### src/rtl/debounce_pkg.sv
// Shared types for the switch debouncer: per-channel FSM states and synchronizer depth.
package debounce_pkg;

   typedef enum logic [1:0] {
      STABLE_LO = 2'b00,
      WAIT_HI   = 2'b01,
      STABLE_HI = 2'b10,
      WAIT_LO   = 2'b11
   } deb_state_t;

   localparam int SYNC_STAGES = 2;

   // Clean output level implied by an FSM state.
   function automatic logic level_of(input deb_state_t st);
      return (st == STABLE_HI) || (st == WAIT_LO);
   endfunction

endpackage

### src/rtl/debounce_chan.sv
// One debounce channel: two-flop synchronizer feeding a stability FSM with counter.
module debounce_chan
   import debounce_pkg::*;
#(
   parameter int STABLE_CYCLES = 1000,
   parameter int CNT_W         = 16
) (
   input  logic clk,
   input  logic rst_n,
   input  logic raw_i,
   output logic level_o,
   output logic chg_o
);

   localparam logic [CNT_W-1:0] CNT_DONE = CNT_W'(STABLE_CYCLES);
   localparam logic [CNT_W-1:0] CNT_ONE  = CNT_W'(1);
   localparam logic [CNT_W-1:0] CNT_ZERO = CNT_W'(0);

   logic [SYNC_STAGES-1:0] sync_q;
   logic                   s2_s;
   deb_state_t             state_q, state_d;
   logic [CNT_W-1:0]       cnt_q, cnt_d;
   logic                   level_q;
   logic                   chg_q, chg_d;

   // Synchronizer shift chain for the asynchronous raw input.
   always_ff @(posedge clk or negedge rst_n) begin
      if (!rst_n) begin
         sync_q <= {SYNC_STAGES{1'b0}};
      end else begin
         sync_q <= {sync_q[SYNC_STAGES-2:0], raw_i};
      end
   end

   assign s2_s = sync_q[SYNC_STAGES-1];

   // Next state; the abort test is checked before the count-complete test.
   always_comb begin
      state_d = state_q;
      cnt_d   = cnt_q;
      chg_d   = 1'b0;
      case (state_q)
         STABLE_LO: begin
            if (s2_s) begin
               state_d = WAIT_HI;
               cnt_d   = CNT_ONE;
            end else begin
               cnt_d   = CNT_ZERO;
            end
         end
         WAIT_HI: begin
            if (!s2_s) begin
               state_d = STABLE_LO;
               cnt_d   = CNT_ZERO;
            end else if (cnt_q == CNT_DONE) begin
               state_d = STABLE_HI;
               cnt_d   = CNT_ZERO;
               chg_d   = 1'b1;
            end else begin
               cnt_d   = cnt_q + CNT_ONE;
            end
         end
         STABLE_HI: begin
            if (!s2_s) begin
               state_d = WAIT_LO;
               cnt_d   = CNT_ONE;
            end else begin
               cnt_d   = CNT_ZERO;
            end
         end
         WAIT_LO: begin
            if (s2_s) begin
               state_d = STABLE_HI;
               cnt_d   = CNT_ZERO;
            end else if (cnt_q == CNT_DONE) begin
               state_d = STABLE_LO;
               cnt_d   = CNT_ZERO;
               chg_d   = 1'b1;
            end else begin
               cnt_d   = cnt_q + CNT_ONE;
            end
         end
         default: begin
            state_d = STABLE_LO;
            cnt_d   = CNT_ZERO;
         end
      endcase
   end

   // FSM state, counter and registered outputs.
   always_ff @(posedge clk or negedge rst_n) begin
      if (!rst_n) begin
         state_q <= STABLE_LO;
         cnt_q   <= CNT_ZERO;
         level_q <= 1'b0;
         chg_q   <= 1'b0;
      end else begin
         state_q <= state_d;
         cnt_q   <= cnt_d;
         level_q <= level_of(state_d);
         chg_q   <= chg_d;
      end
   end

   assign level_o = level_q;
   assign chg_o   = chg_q;

endmodule

### src/rtl/or_input_debounce.sv
// Two independent debounce channels producing clean a/b levels and change pulses
// for the downstream two-input OR combiner.
module or_input_debounce #(
   parameter int STABLE_CYCLES = 1000,
   parameter int CNT_W         = 16
) (
   input  logic clk,
   input  logic rst_n,
   input  logic a_raw,
   input  logic b_raw,
   output logic a,
   output logic b,
   output logic a_chg,
   output logic b_chg
);

   debounce_chan #(
      .STABLE_CYCLES (STABLE_CYCLES),
      .CNT_W         (CNT_W)
   ) u_chan_a (
      .clk     (clk),
      .rst_n   (rst_n),
      .raw_i   (a_raw),
      .level_o (a),
      .chg_o   (a_chg)
   );

   debounce_chan #(
      .STABLE_CYCLES (STABLE_CYCLES),
      .CNT_W         (CNT_W)
   ) u_chan_b (
      .clk     (clk),
      .rst_n   (rst_n),
      .raw_i   (b_raw),
      .level_o (b),
      .chg_o   (b_chg)
   );

endmodule
### config.mk
export PLATFORM = asap7
export DESIGN_NAME = or_input_debounce
export DESIGN_NICKNAME = d
export VERILOG_FILES = /design/src/rtl/debounce_pkg.sv /design/src/rtl/debounce_chan.sv /design/src/rtl/or_input_debounce.sv
export SDC_FILE = /design/constraint.sdc
export NUM_CORES = 1
export LEC_CHECK = 0
export BUFFER_PORTS_ARGS = -buffer_cell BUFx2_ASAP7_75t_R
export CELL_PAD_IN_SITES_DETAIL_PLACEMENT = 0
export CELL_PAD_IN_SITES_GLOBAL_PLACEMENT = 2
export CORE_ASPECT_RATIO = 0.5
export CORE_MARGIN = 2
export CORE_UTILIZATION = 44
export CORNER = TC
export CTS_CLUSTER_SIZE = 12
export DETAILED_ROUTE_END_ITERATION = 6
export PLACE_DENSITY_LB_ADDON = 0.3
export RECOVER_POWER = 25
export SLEW_MARGIN = 20
export SYNTH_ARGS = -nofsm -noshare
export SYNTH_HDL_FRONTEND = slang
export SYNTH_SLANG_ARGS = --single-unit
### constraint.sdc
# times in ps, capacitances in fF
create_clock -name clk -period 390 [get_ports clk]
set_input_delay 0 -clock clk [delete_from_list [all_inputs] [get_ports clk]]
set_output_delay 0 -clock clk [all_outputs]
set_load 2 [all_outputs]
==> results.toml, run 1 <==
[run_status]
status = "finished, violations left"
violations = "hold timing"

[sta]
report.final.hold_viol_count = 3
finalHoldWorstSlack_ps = -1.78
setup_violations = 0
drv_slew = 0
fmax_ghz = 3.19
worst_slew_margin_rel_pct = 38.7
worst_pin_slew_ps = 196
skew_ps = 3.77
fin_setup_tns_ps = 0
rsz0062_at_grt = "false"
setup_ws_ps = 76.7
finalCriticalPeriod_ps = 313
fin_crit_sh_pct = 80.3

[detailed_routing]
vias_per_cell = 6.51
wl_um = 431
drtIter0Drc = 20
vias = 1816
drc = 0
drt-wirelength-per-cell_um = 1.54
drtPass1Iterations = 3
antenna_left = 0

[pwr]
power_uw = 165
peakVddDrop_mv = 1.84
power_leakage_uw = 0.0214
power_density_nw_per_um2 = 4880

[synth]
synth_comb_area_leader = "simple AND/OR/NAND/NOR gates"
seq_area_frac_synth_pct = 54.0
synth_fa_ha_area_share_pct = 0
ys_ff_latch = 42
synth-xor-area-share_pct = 6.53
ys_async_sr_fraction_pct = 100
synth_area_um2 = 29.5
synth-simple-area-share_pct = 28.9
synth_cell_types = 24
synthCells = 180
synth_top_flop_cell = "DFFASRHQNx1"
synth-compound-area-share_pct = 6.48
synthDominantCellAreaShare_pct = 54.0
synthTopCellsByArea = "DFFASRHQNx1 (54%), XOR2x2 (6.0%), AND3x1 (4.8%), NAND2x1 (4.2%), OAI21x1 (4.0%)"
synth_largest_area_cell = "DFFASRHQNx1"
syn-mean-instance-area_um2 = 0.164
yosys_warnings = 1

[floorplan]
die_h_um = 9.79
die-area_um2 = 152
ios = 8
fp.dieW_um = 15.6
start_util_pct = 47.4
core_um2 = 62.1
rows = 20

[setup_path]
end_kind = "register"
cp_slowest_stage_delay_ps = 83
cp_cell_sequence = "OR5x1, OR5x1, XOR2x2, AND3x1"
cp_slowest_cell = "DFFASRHQNx1"
crit_path_max_fanout = 10
worstPathRequired_ps = 430
criticalPathCategory = "register to register"
startpoint_type = "register"
crit_arrival_ps = 353
cpMostUsedCell = "OR5x1"

[global_route]
grt_pass1_wl_um = 752
grt_pass1_vias = 1710
grt-ovfl-total = 0
grt_usage_pct = 3.68
grt_max_degree = 43

[cts]
cts_sinks = 42
root_buffer = "BUFx4"
insertion_delay_ps = 57
cts_setup_buffers = 0
cts_resized = 0
cts_made_buffers = 5
clk_pin_slew_worst_paths_ps = 24
tritoncts = "done"
cts_max_path_buffers = 2
htree_levels = 2
postCtsHoldBufs = 10

[final_layout]
nets = 243
area.growth.synth_to_final_pct = 15.0
multiInputGateArea_um2 = 12.3
diodes = 0
drive_gt1_share_pct = 25.9
fillCellCount = 321
register_area_um2 = 15.9

[placement]
port_buffers = 7
dp_hpwl_um = 294
dp_slack_ps = 81.4
place_congestion = 0.486

[worst_hold_path]
hold_class = "input pin to asynchronous set/reset pin"

[job]
drv_cap = 0
-- power breakdown --
| part | switching (uW) | internal [uW] | total (uW) | leakage (uW) |
|---|---|---|---|---|
| sequential | 2.24 | 76.2 | 78.4 | 0.00620 |
| combinational | 8.55 | 5.05 | 13.6 | 0.0143 |
| clock | 40.2 | 32.9 | 73.1 | 0.000912 |
-- through the flow --
stage / std cells / utilization, % / instance area, um^2 / hold WS [ps]
2_1_floorplan: 221 / - / 31.3 / -21.2
3_3_place_gp: 262 / 52.2 / 32.4 / 5.40
3_5_place_dp: 262 / 52.2 / 32.4 / 5.56
4_1_cts: 279 / 54.6 / 33.9 / 7.09
5_1_grt: 279 / 54.6 / 33.9 / 6.86
6_report: 279 / 54.6 / 33.9 / -1.78
-- sequential cells by signal, summed over array words and instances, names as in the netlist, 2 cells and up --
| name | cells |
|---|---|
| u_chan_b.cnt_q | 16 |
| u_chan_a.sync_q | 2 |
| u_chan_a.cnt_q | 16 |
| u_chan_b.sync_q | 2 |
-- path summary, 6_finish.rpt --
path,startpoint,end,depth (start not counted),slack [ps]
worst min-delay path,rst_n,u_chan_b.cnt_q[13],3,-2
worst max-delay path,u_chan_a.cnt_q[0],u_chan_a.cnt_q[12],4,77
worst max register to register,u_chan_a.cnt_q[0],u_chan_a.cnt_q[12],4,77
max in group asynchronous,rst_n,u_chan_a.cnt_q[12],3,341
worst min register to register,u_chan_a.sync_q[0],u_chan_a.sync_q[1],1,43
min in group clk,b_raw,u_chan_b.sync_q[0],5,10
-- synth_stat cells (2+ instances only) --
| cell type | count |
|---|---|
| AND3x1 | 16 |
| DFFASRHQNx1 | 42 |
| OAI21x1 | 10 |
| XOR2x2 | 11 |
| AND4x2 | 4 |
| BUFx3 | 2 |
| NOR3x1 | 2 |
| INVx1 | 14 |
| OR3x1 | 11 |
| NAND2x1 | 14 |
| OR4x2 | 2 |
| OA21x2 | 5 |
| OA211x2 | 2 |
| AND2x2 | 10 |
| BUFx2 | 3 |
| OR5x1 | 6 |
| OR4x1 | 10 |
| OR2x2 | 3 |
| AND4x1 | 7 |
| NOR2x1 | 2 |
-- placed cells by master, fill, tap and decap left out --
cell         count
AND2x2          10
AND3x1          16
AND4x1           7
AND4x2           4
BUFx2           17
BUFx4            5
BUFx8            1
DFFASRHQNx1     42
INVx1           14
INVx3            1
NAND2x1         14
NAND3x1          1
NOR2x1           2
NOR3x1           2
OA211x2          2
OA21x2           5
OAI21x1         10
OR2x2            3
OR3x1           11
OR4x1           10
OR4x2            2
OR5x1            6
TIEHIx1         42
XNOR2x2          1
XOR2x2          11
-- routing by layer --
metal | wire length, um | track usage [%]
M7 | 0 | 0
M2 | 185 | 8.23
M4 | 28 | 1.77
M6 | 0 | 0
M3 | 208 | 6.87
M5 | 9 | 1.23
-- worst max-delay path: cells and delay by family (launching register included) --
family | cells | cell delay (ps)
and+or+nand+nor | 3 | 173
DFF | 1 | 83
xor gates and xnor gates | 1 | 40
-- cell type report --
type | count | share of cell area [%]
Sequential cell | 42 | 47.0
Multi-Input combinational cell | 117 | 36.4
Tie cell | 42 | 5.42
Timing Repair Buffer | 17 | 3.66
Tap cell | 40 | 3.44
Clock buffer | 6 | 2.02
Inverter | 14 | 1.81
Clock inverter | 1 | 0.215
-- cell families (layout without fill, tap and decap cells) --
logic type / count (synthesis) / after routing
flops: 42 / 42
other cells: 1 / 42
xor+xnor: 12 / 12
simple gates: 88 / 88
buf+inv: 20 / 38
compound gates: 17 / 17
(Power assumes the default switching activity.)
==> run 2: changes to the inputs <==
--- a/config.mk
+++ b/config.mk
@@ -10,7 +10,7 @@
 export CELL_PAD_IN_SITES_GLOBAL_PLACEMENT = 2
 export CORE_ASPECT_RATIO = 0.5
 export CORE_MARGIN = 2
-export CORE_UTILIZATION = 44
+export CORE_UTILIZATION = 39
 export CORNER = TC
 export CTS_CLUSTER_SIZE = 12
 export DETAILED_ROUTE_END_ITERATION = 6
==> constraint.sdc (replaced) <==
# times in ps, capacitances in fF
create_clock -name clk -period 255 [get_ports clk]
set_input_delay 0 -clock clk [delete_from_list [all_inputs] [get_ports clk]]
set_output_delay 0 -clock clk [all_outputs]
set_load 2 [all_outputs]
==> run 2 against run 1 <==
Against the previous run: the flow finishes with violations (setup timing); wire length increased by 11%; clock skew decreased by 0.89 ps; final area increased by 9.8%; combinational power increased by 91%; register-to-register slack got worse by 87 ps; sequential share of layout area decreased by 4.2 points; critical endpoint is now u_chan_a.cnt_q[7].
==> results.toml, run 2 (synthesis gave the netlist of run 1 again) <==
[sta]
worst_pin_slew_ps = 186
fmax_ghz = 3.77
drv_slew = 0
rsz0062_at_grt = "true"
finalHoldWorstSlack_ps = 3.57
worst_slew_margin_rel_pct = 41.8
setup_violations = 6
setup_ws_ps = -10.2
skew_ps = 2.88
report.final.hold_viol_count = 0
finalCriticalPeriod_ps = 265
fin_crit_sh_pct = 104

[pwr]
power_leakage_uw = 0.0286
peakVddDrop_mv = 2.45
power_density_nw_per_um2 = 6610

[floorplan]
fp.dieW_um = 16.3
die-area_um2 = 165
ios = 8
die_h_um = 10.1
rows = 22
start_util_pct = 40.6
core_um2 = 72.5

[setup_path]
cp_cell_sequence = "OR5x1, BUFx3, OR3x1, XOR2x2, AND3x1"
rr_startpoint = "u_chan_a.cnt_q[4]"
worstPathRequired_ps = 294
crit_path_max_fanout = 7
cp_num_buf_inv = 1
reg2reg_to = "u_chan_a.cnt_q[7]"
cp_slowest_cell = "DFFASRHQNx1"
startpoint_type = "register"
crit_family = "simple AND/OR/NAND/NOR gates"
crit_arrival_ps = 304
rr_worst_depth = 5
criticalPathCategory = "register to register"
cp_slowest_stage_delay_ps = 62
rrSetupSlack_ps = -10
end_kind = "register"

[global_route]
grt-ovfl-total = 0
grt_pass1_vias = 1833
grt_pass1_wl_um = 803
grt_max_degree = 43
grt_usage_pct = 3.74

[detailed_routing]
vias_per_cell = 6.10
drtPass1Iterations = 2
vias = 1935
antenna_left = 0
wl_um = 477
drt-wirelength-per-cell_um = 1.50
drtIter0Drc = 35
drc = 0

[cts]
clk_pin_slew_worst_paths_ps = 22
cts_made_buffers = 5
tritoncts = "done"
cts_sinks = 42
htree_levels = 2
root_buffer = "BUFx4"
insertion_delay_ps = 56
cts_max_path_buffers = 2

[final_layout]
nets = 277
layout.cells.non_filler = 317
fillCellCount = 381
register_area_um2 = 15.9
diodes = 0
post-route-util_pct = 51.3
final_cell_mix = "DFFASRHQNx1 (42), TIEHIx1 (42), BUFx3 (32)"
reg_top3 = "u_chan_a.cnt_q (16), u_chan_b.cnt_q (16)"
area.growth.synth_to_final_pct = 26.2
drive_gt1_share_pct = 35.2
multiInputGateArea_um2 = 12.6

[placement]
dp_slack_ps = -9.34
place_congestion = 0.518
port_buffers = 7
dp_cells = 294
dp_hpwl_um = 336

[run_status]
status = "finished, violations left"
violations = "setup timing"

[worst_hold_path]
hold_class = "input pin to asynchronous set/reset pin"

[job]
drv_cap = 0
==> run 2: changes by cell type in the layout (fill, tap and decap cells not counted), sizes merged <==
cell  delta
INV      -1
BUF     +35
==> run 2: area by class of cell <==
class / instances / area share (%)
flip-flops and latches: 42 / 42.8
clock buffers: 7 / 1.76
tie cells: 42 / 4.94
multi-input cells: 117 / 33.8
well taps: 44 / 3.45
repair buffers: 51 / 11.6
inverters: 14 / 1.65
==> run 2: timing repair <==
action / CTS / global route
resized for setup: 0 / 1
pin swaps: 3 / 4
setup buffers: 4 / 2
endpoints found under the hold margin: 44 / 0
endpoints found under the setup margin: 7 / 12
hold buffers: 10 / 0
==> run 2: worst reg2reg max path: stages, from the launching register on <==
cell and delay, ps:
DFFASRHQNx1 62, OR5x1 59, BUFx3 30, OR3x1 38
XOR2x2 37, AND3x1 24
==> run 2: worst max-delay path by stage <==
stage | end | cells past startpoint | startpoint | slack, ps
floorplan | u_chan_a.cnt_q[12] | 5 | u_chan_a.cnt_q[1] | -30
finish | u_chan_a.cnt_q[7] | 5 | u_chan_a.cnt_q[4] | -10
global placement | u_chan_a.cnt_q[9] | 5 | u_chan_a.cnt_q[4] | -9
global route | u_chan_a.cnt_q[7] | 5 | u_chan_a.cnt_q[4] | -14
CTS | u_chan_a.cnt_q[7] | 5 | u_chan_a.cnt_q[0] | -8
detailed placement | u_chan_a.cnt_q[9] | 5 | u_chan_a.cnt_q[4] | -9
==> run 2: routing by layer <==
| layer | routed length (um) | global-route usage [%] | part of all wire, % | vias to the layer above |
|---|---|---|---|---|
| M4 | 37 | 1.36 | 7.8 | 12 |
| M3 | 234 | 7.52 | 49 | 68 |
| M5 | 12 | 1.26 | 2.5 | 0 |
| M2 | 192 | 8.09 | 40 | 1081 |
| M1 | - | - | - | 774 |
| M6 | 0 | 0 | 0 | 0 |
| M7 | 0 | 0 | 0 | - |
==> run 2: through the flow <==
| step | cell area [um^2] | total power (uW) | TNS [ps] |
|---|---|---|---|
| floorplan | 31.5 | 138 | -128 |
| CTS | 36.9 | 250 | -34.9 |
| finish | 37.2 | 246 | -33.1 |
| global placement | 35.2 | 145 | -28.9 |
| global route | 37.2 | 257 | -70.7 |
| detailed placement | 35.2 | 145 | -34.5 |
==> run 2: power breakdown <==
| group | switching, uW | total [uW] | internal, uW |
|---|---|---|---|
| logic | 15.8 | 26.0 | 10.2 |
| clock network | 58.3 | 102 | 43.3 |
| registers | 1.70 | 118 | 117 |
==> run 3: changes to the inputs <==
--- a/config.mk
+++ b/config.mk
@@ -14,6 +14,7 @@
 export CORNER = TC
 export CTS_CLUSTER_SIZE = 12
 export DETAILED_ROUTE_END_ITERATION = 6
+export GPL_TIMING_DRIVEN = 0
 export PLACE_DENSITY_LB_ADDON = 0.3
 export RECOVER_POWER = 25
 export SLEW_MARGIN = 20
==> run 3 against run 2 <==
Against the previous run: the flow still finishes with violations (setup timing); clock skew is 0.37 ps higher; fmax fell by 2.8%; global-route usage rose by 0.29 points; count of clock-buffer cells in the layout grew 1; via count is 5.8% higher; die area did not move; critical path depth stayed put; clock power grew 29%.
==> results.toml, run 3 (synthesis gave the netlist of run 1 again) <==
[run_status]
status = "finished, violations left"
violations = "setup timing"

[detailed_routing]
drt-wirelength-per-cell_um = 1.63
drtIter0Drc = 20
vias = 2047
drc = 0
vias_per_cell = 6.40
wl_um = 522
drtPass1Iterations = 2
antenna_left = 0

[cts]
htree_levels = 2
root_buffer = "BUFx4"
cts_made_buffers = 5
cts_sinks = 42
insertion_delay_ps = 57
clk_pin_slew_worst_paths_ps = 24
cts_max_path_buffers = 2
tritoncts = "done"

[setup_path]
rrSetupSlack_ps = -18
crit_arrival_ps = 313
crit_path_max_fanout = 8
startpoint_type = "register"
criticalPathCategory = "register to register"
worstPathRequired_ps = 295
end_kind = "register"

[global_route]
m2_usage_pct = 8.93
grt_usage_pct = 4.03
use_m4_pct = 1.31
grt_use_m3_pct = 8.04
grt-ovfl-total = 0
grt_busiest_layer = "M2"
grt_pass1_wl_um = 865
grt_max_degree = 43
grt_pass1_vias = 1900

[final_layout]
post-route-util_pct = 52.3
diodes = 0
reg_top3 = "u_chan_a.cnt_q (16), u_chan_b.cnt_q (16)"
nets = 279
final_cell_mix = "DFFASRHQNx1 (42), TIEHIx1 (42), BUFx3 (26)"
area.growth.synth_to_final_pct = 28.6
drive_gt1_share_pct = 35.9

[pwr]
netSwitchingFraction_pct = 29.2
pwr-share-comb_pct = 10.0
p_switching_uw = 81.4
peakVddDrop_mv = 3.41
clkPwrFrac_pct = 47.3
power_leakage_uw = 0.0300
p_seq_share_pct = 42.6
power_uw = 279
p_int_uw = 197
power_density_nw_per_um2 = 7350

[floorplan]
core_um2 = 72.5
fp.dieW_um = 16.3
ios = 8
die_h_um = 10.1
rows = 22
start_util_pct = 40.6
die-area_um2 = 165

[sta]
report.final.hold_viol_count = 0
setup_ws_ps = -17.9
worst_pin_slew_ps = 192
worst_slew_margin_rel_pct = 40.0
drv_slew = 0
setup_violations = 7
rsz0062_at_grt = "true"
skew_ps = 3.25
finalHoldWorstSlack_ps = 3.60
fin_crit_sh_pct = 107
finalCriticalPeriod_ps = 273
fmax_ghz = 3.66

[placement]
place_congestion = 0.504
port_buffers = 7
dp_hpwl_um = 317

[job]
drv_cap = 0

[worst_hold_path]
hold_class = "input pin to asynchronous set/reset pin"
==> run 3: path summary, 6_finish.rpt <==
path	depth (start not counted)	from	endpoint
hold / removal	3	rst_n	u_chan_a.cnt_q[6]
min in group clk	5	a_raw	u_chan_a.sync_q[0]
setup / recovery	5	u_chan_a.cnt_q[0]	u_chan_a.cnt_q[12]
setup reg to reg	5	u_chan_a.cnt_q[0]	u_chan_a.cnt_q[12]
hold reg to reg	1	u_chan_b.sync_q[0]	u_chan_b.sync_q[1]
max in group asynchronous	3	rst_n	u_chan_b.sync_q[0]
==> run 3: timing repair <==
item                                    in CTS  in global routing
gates cloned                                 0                  1
setup buffers                               28                  1
endpoints found under the hold margin       44                  0
endpoints found under the setup margin      24                 19
resized for setup                            3                  1
hold buffers                                10                  0
pin swaps                                   18                  8
==> run 3: through the flow <==
step                      setup WS [ps]  cell area (um^2)  setup TNS (ps)  instances
after floorplan                   -29.5              31.5            -128        221
after global placement            -40.2              33.3            -433        272
after detailed placement          -40.1              33.3            -448        272
after CTS                         -15.8              37.7           -62.7        318
after global routing              -21.8              37.9           -98.4        320
final                             -17.9              37.9           -59.1        320
==> run 3: critical path: stages (launching register included) <==
cell	delay (ps)
DFFASRHQNx1	65
OR5x1	53
BUFx6f	24
OR5x1	50
XOR2x2	38
AND3x1	25
==> run 3: cell type report <==
class | instances | area [um^2]
Multi-Input combinational cell | 117 | 12.5
Tie cell | 42 | 1.84
Inverter | 14 | 0.612
Buffer | 6 | 0.729
Fill cell | 402 | 34.6
Timing Repair Buffer | 47 | 4.10
Clock buffer | 8 | 0.962
Sequential cell | 42 | 15.9
Tap cell | 44 | 1.28
==> run 3: power groups by stage <==
stage / Combinational, uW / Clock (uW) / Sequential (uW)
global placement: 19.5 / 0 / 124
CTS: 27.3 / 135 / 119
finish: 27.9 / 132 / 119
floorplan: 14.3 / 0 / 123
detailed placement: 19.7 / 0 / 124
global route: 29.8 / 141 / 119
==> run 3: per-layer routing <==
| layer | up-vias | wire length, um |
|---|---|---|
| M6 | 0 | 0 |
| M4 | 12 | 34 |
| M2 | 1167 | 205 |
| M1 | 779 | - |
| M3 | 89 | 269 |
| M7 | - | 0 |
| M5 | 0 | 13 |
